--- src/rtl/serial_add_pkg.sv ---
// Shared definitions for the bit-serial add/subtract sequencer.
//   state_t      : controller FSM encoding (IDLE, RUN, DONE)
//   MIN_N/MAX_N  : legal operand-width range, checked at elaboration
package serial_add_pkg;

  typedef enum logic [1:0] {
    IDLE = 2'd0,
    RUN  = 2'd1,
    DONE = 2'd2
  } state_t;

  localparam int MIN_N = 2;
  localparam int MAX_N = 32;

endpackage

--- src/rtl/serial_add_ctrl_fa.sv ---
// One-bit full-adder cell, shared across time by the serial sequencer.
// Ports:
//   C, B, A : carry-in and the two operand bits
//   Sum     : A ^ B ^ C
//   Carry   : majority(A, B, C)
module serial_add_ctrl_fa (
  input  logic C,
  input  logic B,
  input  logic A,
  output logic Sum,
  output logic Carry
);

  assign Sum   = A ^ B ^ C;
  assign Carry = (A & B) | (A & C) | (B & C);

endmodule

--- src/rtl/serial_add_ctrl.sv ---
// Bit-serial add/subtract sequencer around a single full-adder cell.
// Operands are captured on start and fed LSB-first, one bit per clock.
// Ports:
//   clk, rst_n : clock (rising edge) and asynchronous active-low reset
//   start      : request, sampled only in IDLE
//   sub        : 0 = A+B, 1 = A-B (sampled with start)
//   a_in, b_in : N-bit operands (sampled with start)
//   busy       : high in RUN and DONE
//   done       : one-cycle pulse, result valid from this cycle on
//   result     : N-bit sum/difference, held until next accepted start
//   cout       : final carry (subtract: 1 = no borrow)
//   ovf        : two's-complement overflow
module serial_add_ctrl
  import serial_add_pkg::*;
#(
  parameter  int N  = 8,
  localparam int CW = $clog2(N)
) (
  input  logic         clk,
  input  logic         rst_n,
  input  logic         start,
  input  logic         sub,
  input  logic [N-1:0] a_in,
  input  logic [N-1:0] b_in,
  output logic         busy,
  output logic         done,
  output logic [N-1:0] result,
  output logic         cout,
  output logic         ovf
);

  generate
    if (N < MIN_N || N > MAX_N) begin : g_bad_width
      $error("serial_add_ctrl: N out of range");
    end
  endgenerate

  localparam logic [CW-1:0] LAST_BIT = CW'(N - 1);
  localparam logic [CW-1:0] MSB_CIN  = CW'(N - 2);

  state_t         state_reg, state_next;
  logic [N-1:0]   a_sh_reg, b_sh_reg, result_reg;
  logic [CW-1:0]  cnt_reg;
  logic           cy_reg, cy_msb_reg, cout_reg, ovf_reg;
  logic           fa_sum, fa_carry;

  serial_add_ctrl_fa u_fa (
    .C     (cy_reg),
    .B     (b_sh_reg[0]),
    .A     (a_sh_reg[0]),
    .Sum   (fa_sum),
    .Carry (fa_carry)
  );

  always_ff @(posedge clk or negedge rst_n) begin
    if (!rst_n) begin
      state_reg  <= IDLE;
      a_sh_reg   <= '0;
      b_sh_reg   <= '0;
      result_reg <= '0;
      cnt_reg    <= '0;
      cy_reg     <= 1'b0;
      cy_msb_reg <= 1'b0;
      cout_reg   <= 1'b0;
      ovf_reg    <= 1'b0;
    end else begin
      state_reg <= state_next;
      case (state_reg)
        IDLE: begin
          if (start) begin
            a_sh_reg <= a_in;
            // Subtraction is A + ~B + 1: invert B and seed the carry with 1.
            b_sh_reg <= sub ? ~b_in : b_in;
            cy_reg   <= sub;
            cnt_reg  <= '0;
          end
        end
        RUN: begin
          // Sum enters at the MSB so the finished word lands LSB-aligned.
          result_reg <= {fa_sum, result_reg[N-1:1]};
          a_sh_reg   <= a_sh_reg >> 1;
          b_sh_reg   <= b_sh_reg >> 1;
          cy_reg     <= fa_carry;
          cnt_reg    <= cnt_reg + 1'b1;
          if (cnt_reg == MSB_CIN) begin
            cy_msb_reg <= fa_carry;
          end
          if (cnt_reg == LAST_BIT) begin
            cout_reg <= fa_carry;
            // Overflow: carry into MSB differs from carry out of MSB.
            ovf_reg  <= cy_msb_reg ^ fa_carry;
          end
        end
        default: ;
      endcase
    end
  end

  always_comb begin
    state_next = state_reg;
    busy       = 1'b0;
    done       = 1'b0;
    case (state_reg)
      IDLE: begin
        if (start) state_next = RUN;
      end
      RUN: begin
        busy = 1'b1;
        if (cnt_reg == LAST_BIT) state_next = DONE;
      end
      DONE: begin
        busy       = 1'b1;
        done       = 1'b1;
        state_next = IDLE;
      end
      default: state_next = IDLE;
    endcase
  end

  assign result = result_reg;
  assign cout   = cout_reg;
  assign ovf    = ovf_reg;

endmodule

--- config.mk ---
export PLATFORM = asap7
export DESIGN_NAME = serial_add_ctrl
export DESIGN_NICKNAME = d
export VERILOG_FILES = /design/src/rtl/serial_add_pkg.sv /design/src/rtl/serial_add_ctrl_fa.sv /design/src/rtl/serial_add_ctrl.sv
export SDC_FILE = /design/constraint.sdc
export NUM_CORES = 1
export LEC_CHECK = 0
export BUFFER_PORTS_ARGS = -buffer_cell BUFx2_ASAP7_75t_R
export CORE_ASPECT_RATIO = 1.75
export CORE_MARGIN = 1
export CORE_UTILIZATION = 51
export CORNER = TC
export CTS_CLUSTER_DIAMETER = 5
export DETAILED_ROUTE_END_ITERATION = 8
export PLACE_DENSITY_LB_ADDON = 0.05
export SYNTH_ARGS = -nofsm -noshare
export SYNTH_HDL_FRONTEND = slang
export SYNTH_SLANG_ARGS = --single-unit
--- constraint.sdc ---
# times in ps, capacitances in fF
create_clock -name clk -period 190 [get_ports clk]
set_input_delay 9.5 -clock clk [delete_from_list [all_inputs] [get_ports clk]]
set_output_delay 9.5 -clock clk [all_outputs]
set_load 5 [all_outputs]
==> flow_summary.json, run 1 <==
{
  "synth_cell_types": 27,
  "wl_um": 502,
  "drt_iter0_markers": 27,
  "initial_utilization": 0.526,
  "r2r_end": "a_sh_reg[0]",
  "worst-path-max-fanout": 4,
  "finalNonFillerCells": 336,
  "holdWs_ps": 1.84,
  "hold_viol": 0,
  "slew_violations": 0,
  "fin_nets": 288,
  "crit_path_end_kind": "primary output",
  "rows": 34,
  "via_count": 1839,
  "vdd_drop_max_mv": 14.9,
  "synthesis.area_um2": 25.5,
  "startpoint": "state_reg[0]",
  "yosysSeqAreaShare": 0.490,
  "drt-vias-per-instance": 5.47,
  "postRouteAntennaNets": 0,
  "areaGrowthSynthToFinish_pct": 36.8,
  "cts_tree": "built",
  "finalSetupViolCount": 33,
  "max_cap_viol_count": 0,
  "cts_root_buffer": "BUFx2",
  "grt_max_degree": 34,
  "io_pins": 32,
  "reg2reg_slack_ps": -31,
  "worst_slack_ps": -42.6,
  "cts_buffer_depth": 2,
  "yosys_warnings": 1,
  "cp.arrival_ps": 223,
  "overflow": 0,
  "numPortBuffers": 31,
  "ys_ff_latch": 33,
  "dpl.cell_count": 307,
  "finalCritPeriodShare": 1.22,
  "ff2ff_path_depth": 6,
  "dieHeight_um": 11.4,
  "hpwl_um": 354,
  "max_freq_ghz": 4.30,
  "htreeDepth": 2,
  "clk_pin_slew_ps": 34,
  "cts_made_buffers": 5,
  "first_pass_iters": 2,
  "drive_gt1_frac": 0.474,
  "fin_crit_ps": 233,
  "syn_inst": 173,
  "leakage_nw": 27.3,
  "start_kind": "flip-flop",
  "fp.dieW_um": 7.35,
  "worstHoldStart": "b_in[5]",
  "rsz0062_at_grt": "yes",
  "synthArstFlopShare": 1.00,
  "rr_startpoint": "state_reg[0]",
  "tightest_slew_ps": 145,
  "grt_pass1_wl_um": 805,
  "maxSlewHeadroom": 0.547,
  "diodes": 0,
  "place.gp.congestion": 0.516,
  "grt_usage": 0.0766,
  "drc": 0,
  "die-area_um2": 83.5,
  "status": "complete, but fails checks",
  "synthFlopType": "DFFASRHQNx1",
  "min_path_type": "in2reg",
  "path_class": "reg2out",
  "clock-skew-final_ps": 5.66,
  "required_ps": 181,
  "synth.avg_cell_area_um2": 0.148,
  "drt-wirelength-per-cell_um": 1.49,
  "clock_latency_ps": 53,
  "violations": "setup timing",
  "cts_sinks": 33,
  "fillCellCount": 265,
  "crit_end": "busy",
  "power_density_mw_per_mm2": 36500,
  "grt_pass1_vias": 1859,
  "core_um2": 48.6
}
-- per-layer routing --
metal  routed length, um  GRT usage
M5                    20     0.0302
M3                   288      0.174
M4                    35     0.0254
M6                     0          0
M2                   158      0.140
M7                     0          0
-- cells in the mapped netlist, types with 3 or more instances --
master	number	area, um2
OA222x2	7	1.22
AND3x1	10	0.875
BUFx2	3	0.219
NOR2x1	8	0.700
AND2x2	3	0.262
XNOR2x2	7	1.12
BUFx3	4	0.350
DFFASRHQNx1	33	12.5
AO21x1	11	0.962
OA21x2	20	2.04
OR3x1	10	0.875
INVx2	9	0.525
BUFx6f	3	0.437
INVx1	25	1.09
-- critical path, cell delays in order (launching register included) --
cell         delay (ps)
DFFASRHQNx1          81
BUFx6f               28
AND2x4               18
OR2x2                23
BUFx6f               19
-- timing repair --
action,4_1_cts,5_1_grt
cloned,1,2
setup endpoints to repair,31,34
pin swaps,5,5
gates resized for setup,13,13
hold endpoints to repair,34,1
setup buffers,6,8
hold buffers,4,1
-- worst min-delay path by stage --
stage | end | slack (ps) | depth (start not counted)
after floorplan | a_sh_reg[0] | -12 | 0
after global placement | a_sh_reg[7] | 38 | 2
after detailed placement | a_sh_reg[7] | 38 | 2
after CTS | b_sh_reg[4] | 1 | 4
after global routing | b_sh_reg[1] | 0.2 | 4
final | b_sh_reg[5] | 2 | 4
-- where the power goes --
group | switching, W | internal [W]
Sequential | 0.0000509 | 0.000316
Combinational | 0.000357 | 0.000395
Clock | 0.0000705 | 0.0000837
Total | 0.000478 | 0.000795
-- final cells by class --
type                       instances  area [um2]  share of cell area
tie                               33        1.44              0.0413
multi-input combinational         96        10.7               0.305
inverter                          34        1.63              0.0467
timing repair buffer              64        5.79               0.166
sequential                        33        12.5               0.358
clock buffer                       8       0.919              0.0263
tap                               68        1.98              0.0568
-- logic make-up after synthesis --
family | Yosys count | synth area share
AO/OA/AOI/OAI | 44 | 0.192
XOR/XNOR | 9 | 0.0565
adder cells (fa/ha/maj) | 1 | 0.00799
buffers and inverters | 44 | 0.103
flip-flops | 33 | 0.490
other | 1 | 0.00171
AND/OR/NAND/NOR | 41 | 0.149
-- layout by cell type (no fill, tap or decap), types with 10 or more instances in the layout --
cell type     n
OR3x1        10
BUFx3        17
AND3x1       10
AO21x1       11
TIEHIx1      33
INVx1        24
DFFASRHQNx1  33
OA21x2       20
BUFx6f       12
BUFx2        40
INVx2        10
-- per-stage QoR --
step / TNS (ps) / power, W / util / area (um2) / setup WS (ps)
6_report: -684 / 0.00127 / 0.719 / 34.9 / -42.6
5_1_grt: -873 / 0.00132 / 0.719 / 34.9 / -49.6
4_1_cts: -670 / 0.00122 / 0.692 / 33.6 / -42.2
3_5_place_dp: -252 / 0.00102 / 0.648 / 31.5 / -18.6
3_3_place_gp: -146 / 0.00101 / 0.648 / 31.5 / -16.0
2_1_floorplan: -20.1 / 0.000898 / - / 27.0 / -14.6
Note: power is estimated with default switching activity, not from simulation.
==> run 2, diff against run 1 <==
--- a/config.mk
+++ b/config.mk
@@ -12,7 +12,7 @@
 export CORNER = TC
 export CTS_CLUSTER_DIAMETER = 5
 export DETAILED_ROUTE_END_ITERATION = 8
-export PLACE_DENSITY_LB_ADDON = 0.05
+export PLACE_DENSITY = 0.82
 export SYNTH_ARGS = -nofsm -noshare
 export SYNTH_HDL_FRONTEND = slang
 export SYNTH_SLANG_ARGS = --single-unit
==> flow_summary.json, run 2 (synthesis results as in run 1) <==
{
  "postRouteAntennaNets": 0,
  "swShare": 0.384,
  "clk_pin_slew_ps": 33,
  "first_pass_iters": 3,
  "core_um2": 48.6,
  "finalSetupViolCount": 28,
  "drt-vias-per-instance": 5.55,
  "required_ps": 181,
  "hold_viol": 0,
  "htreeDepth": 2,
  "initial_utilization": 0.526,
  "crit_path_end_kind": "primary output",
  "min_path_type": "in2reg",
  "p_switching_w": 0.000470,
  "hpwl_um": 341,
  "start_kind": "flip-flop",
  "fp.dieW_um": 7.35,
  "power_density_mw_per_mm2": 35400,
  "slew_violations": 0,
  "holdWs_ps": 3.13,
  "layout_common_cells": "BUFx2, DFFASRHQNx1, TIEHIx1",
  "overflow": 0,
  "areaGrowthSynthToFinish_pct": 35.4,
  "cts_made_buffers": 5,
  "leakage_nw": 26.3,
  "pwr-share-comb": 0.578,
  "dieHeight_um": 11.4,
  "wl_um": 459,
  "final_common_cell": "BUFx2",
  "rows": 34,
  "numPortBuffers": 31,
  "clock_latency_ps": 53,
  "fin_crit_ps": 232,
  "clkPwrFrac": 0.120,
  "finalPower_w": 0.00122,
  "violations": "setup timing",
  "via_count": 1860,
  "drc": 0,
  "grt_pass1_wl_um": 752,
  "cts_tree": "built",
  "cts_sinks": 33,
  "grt_usage": 0.0720,
  "tightest_slew_ps": 146,
  "cts_buffer_depth": 2,
  "diodes": 0,
  "p_seq_frac": 0.303,
  "worst-path-max-fanout": 4,
  "pre_cts_ws_ps": -9.21,
  "drive_gt1_frac": 0.487,
  "cts_root_buffer": "BUFx2",
  "path_class": "reg2out",
  "drt_iter0_markers": 42,
  "fin_nets": 287,
  "grt_max_degree": 34,
  "clock-skew-final_ps": 5.26,
  "max_freq_ghz": 4.32,
  "worst_slack_ps": -41.7,
  "rsz0062_at_grt": "yes",
  "vdd_drop_max_mv": 16.5,
  "p_int_w": 0.000753,
  "io_pins": 32,
  "grt_pass1_vias": 1802,
  "status": "complete, but fails checks",
  "drt-wirelength-per-cell_um": 1.37,
  "die-area_um2": 83.5,
  "maxSlewHeadroom": 0.545,
  "place.gp.congestion": 0.493,
  "cp.arrival_ps": 222,
  "finalCritPeriodShare": 1.22,
  "max_cap_viol_count": 0
}
run 2: cell count changes in the layout (fill, tap and decap cells not counted), moves of 2 or more:
cell and delta:
INVx1 -2, BUFx6f -4, BUFx2 +5, BUFx3 -3, INVx2 +2, BUFx8 -2
run 2: metal layers:
layer,vias to the layer above,routed length (um),track usage,part of all wire
M1,721,-,-,-
M7,-,0,0,0
M6,0,0,0,0
M2,1012,147,0.133,0.32
M3,105,253,0.162,0.55
M5,0,18,0.0262,0.039
M4,22,40,0.0275,0.087
run 2: critical path: stages, from the launching register on:
cell and delay, ps:
DFFASRHQNx1 81, BUFx6f 28, AND2x4 18, OR2x2 23, BUFx6f 19
run 2: final cells by class:
type                    count  area [um2]
inverters                  34        1.66
multi-input cells          96        10.7
well taps                  68        1.98
clock inverters             1      0.0875
fillers                   249        14.0
flip-flops and latches     33        12.5
repair buffers             63        5.42
tie cells                  33        1.44
clock buffers               7       0.773
run 2: metrics by stage:
stage / instance area (um2) / std cells / setup TNS [ps] / util
2_1_floorplan: 27.0 / 205 / -20.1 / -
3_3_place_gp: 31.5 / 308 / -107 / 0.649
3_5_place_dp: 31.5 / 308 / -154 / 0.649
4_1_cts: 33.9 / 329 / -481 / 0.698
5_1_grt: 34.6 / 335 / -722 / 0.712
6_report: 34.6 / 335 / -582 / 0.712
run 2: power by group through the flow:
stage                     Clock [W]  Sequential (W)  Combinational [W]
after floorplan                   0        0.000365           0.000532
final                      0.000146        0.000370           0.000707
after CTS                  0.000147        0.000369           0.000699
after global routing       0.000152        0.000375           0.000733
after global placement            0        0.000371           0.000636
after detailed placement          0        0.000374           0.000640
run 2: path summary, 6_finish.rpt:
path                              start  cells after the start  slack (ps)     endpoint
min in group asynchronous         rst_n                      3           7       cy_reg
max                        state_reg[0]                      4         -42         busy
max in group asynchronous         rst_n                      3         147  a_sh_reg[5]
max reg2reg                state_reg[0]                      6         -28         cout
min reg2reg                  cy_msb_reg                      1          63   cy_msb_reg
min                             b_in[4]                      4           3  b_sh_reg[4]
run 2: timing repair:
item / 4_1_cts / 5_1_grt
pin swaps: 4 / 3
cloned: 1 / 0
setup buffers: 6 / 3
hold buffers: 6 / 5
endpoints found under the hold margin: 36 / 5
endpoints found under the setup margin: 27 / 35
gates resized for setup: 12 / 7
==> run 3, diff against run 2 <==
--- a/config.mk
+++ b/config.mk
@@ -6,9 +6,11 @@
 export NUM_CORES = 1
 export LEC_CHECK = 0
 export BUFFER_PORTS_ARGS = -buffer_cell BUFx2_ASAP7_75t_R
+export CELL_PAD_IN_SITES_DETAIL_PLACEMENT = 1
+export CELL_PAD_IN_SITES_GLOBAL_PLACEMENT = 1
 export CORE_ASPECT_RATIO = 1.75
 export CORE_MARGIN = 1
-export CORE_UTILIZATION = 51
+export CORE_UTILIZATION = 41
 export CORNER = TC
 export CTS_CLUSTER_DIAMETER = 5
 export DETAILED_ROUTE_END_ITERATION = 8
==> flow_summary.json, run 3 (synthesis results as in run 1) <==
{
  "status": "complete, but fails checks",
  "violations": "setup timing",
  "worst_slack_ps": -46.0,
  "cts_made_buffers": 5,
  "via_count": 1883,
  "critPathMostFrequentCell": "BUFx6f",
  "drive_gt1_frac": 0.481,
  "max_stage_delay_ps": 70,
  "hold_viol": 0,
  "core_um2": 60.9,
  "rows": 38,
  "drc": 0,
  "tightest_slew_ps": 145,
  "drt_iter0_markers": 37,
  "min_path_type": "in2reg",
  "crit_path_end_kind": "primary output",
  "postRouteAntennaNets": 0,
  "critPathTopFamily": "flip-flops",
  "fin_crit_ps": 236,
  "cts_sinks": 33,
  "areaGrowthSynthToFinish_pct": 36.2,
  "clock-skew-final_ps": 4.17,
  "cp.arrival_ps": 226,
  "grt_max_degree": 34,
  "die-area_um2": 99.1,
  "final_common_cell": "BUFx2",
  "max_freq_ghz": 4.24,
  "initial_utilization": 0.419,
  "worst-path-buf-inv": 3,
  "hpwl_um": 370,
  "drt-vias-per-instance": 5.47,
  "required_ps": 181,
  "holdWs_ps": 5.46,
  "grt_pass1_wl_um": 842,
  "crit_cells": 5,
  "overflow": 0,
  "cts_buffer_depth": 2,
  "crit_slowest_cell": "DFFASRHQNx1",
  "reg2reg_slack_ps": -23,
  "start_kind": "flip-flop",
  "wl_um": 514,
  "drt-wirelength-per-cell_um": 1.49,
  "pre_cts_ws_ps": -16.3,
  "fp.dieW_um": 7.97,
  "rsz0062_at_grt": "yes",
  "maxSlewHeadroom": 0.547,
  "worst-path-max-fanout": 2,
  "ff2ff_path_depth": 6,
  "max_cap_viol_count": 0,
  "slew_violations": 0,
  "finalSetupViolCount": 30,
  "crit_chain": "BUFx3 > BUFx6f > AND2x4 > OR2x2 > BUFx6f",
  "place.gp.congestion": 0.500,
  "hold-path-cell-count": 4,
  "layout_common_cells": "BUFx2, DFFASRHQNx1, TIEHIx1",
  "io_pins": 32,
  "finalCritPeriodShare": 1.24,
  "diodes": 0,
  "numPortBuffers": 31,
  "fin_nets": 288,
  "power_density_mw_per_mm2": 35200,
  "vdd_drop_max_mv": 6.44,
  "path_class": "reg2out",
  "first_pass_iters": 4,
  "leakage_nw": 26.2,
  "dieHeight_um": 12.4,
  "htreeDepth": 2,
  "setup_tns_ps": -541,
  "cts_tree": "built",
  "grt_pass1_vias": 1901,
  "grt_usage": 0.0701,
  "clock_latency_ps": 52,
  "clk_pin_slew_ps": 31,
  "cts_root_buffer": "BUFx2"
}
## run 3: cell count changes in the layout (fill, tap and decap cells not counted)
cell	before	now
INVx4	1	0
AND3x4	1	0
INVx2	12	11
BUFx2	45	47
AND3x1	9	10
OA21x2	21	20
BUFx6f	8	9
INVx1	22	23
## run 3: what timing repair did
item,CTS,global route
gates resized for setup,10,5
hold buffers,10,2
setup buffers,5,2
endpoints found under the hold margin,40,2
endpoints found under the setup margin,31,31
pin swaps,4,5
cloned,1,0
## run 3: final timing paths
check / start / endpoint
min: a_in[4] / a_sh_reg[4]
min in group asynchronous: rst_n / result[6]
max: state_reg[0] / busy
max in group asynchronous: rst_n / a_sh_reg[6]
max reg2reg: state_reg[0] / a_sh_reg[2]
min reg2reg: cy_msb_reg / cy_msb_reg
## run 3: routing by layer
metal,part of all wire,track usage,wire (um),vias up
M1,-,-,-,721
M2,0.33,0.127,169,1055
M3,0.57,0.157,291,84
M4,0.066,0.0268,34,23
M5,0.035,0.0298,18,0
M6,0,0,0,0
M7,0,0,0,-
## run 3: worst register-to-register path, stage by stage, from the launching register on
cell,delay [ps]
DFFASRHQNx1,68
BUFx3,24
BUFx3,22
BUFx6f,21
AND3x1,25
OA21x2,22
AO21x1,15
## run 3: per-stage QoR
stage	instances	instance area (um2)	power, W	utilization
finish	344	34.8	0.00123	0.571
global route	344	34.8	0.00127	0.571
CTS	340	34.3	0.00122	0.563
detailed placement	316	31.9	0.00103	0.523
global placement	316	31.9	0.00102	0.523
floorplan	205	27.0	0.000898	-
## run 3: cell type report
| cell class | count | area, um2 |
|---|---|---|
| inverter | 34 | 1.65 |
| tap | 76 | 2.22 |
| tie | 33 | 1.44 |
| sequential | 33 | 12.5 |
| timing repair buffer | 65 | 5.64 |
| multi-input combinational | 95 | 10.5 |
| fill | 450 | 26.2 |
| clock buffer | 8 | 0.846 |
## run 3: where the power goes
| part | internal, W | total (W) | switching (W) |
|---|---|---|---|
| sequential | 0.000316 | 0.000366 | 0.0000499 |
| clock | 0.0000757 | 0.000147 | 0.0000715 |
| combinational | 0.000365 | 0.000712 | 0.000348 |
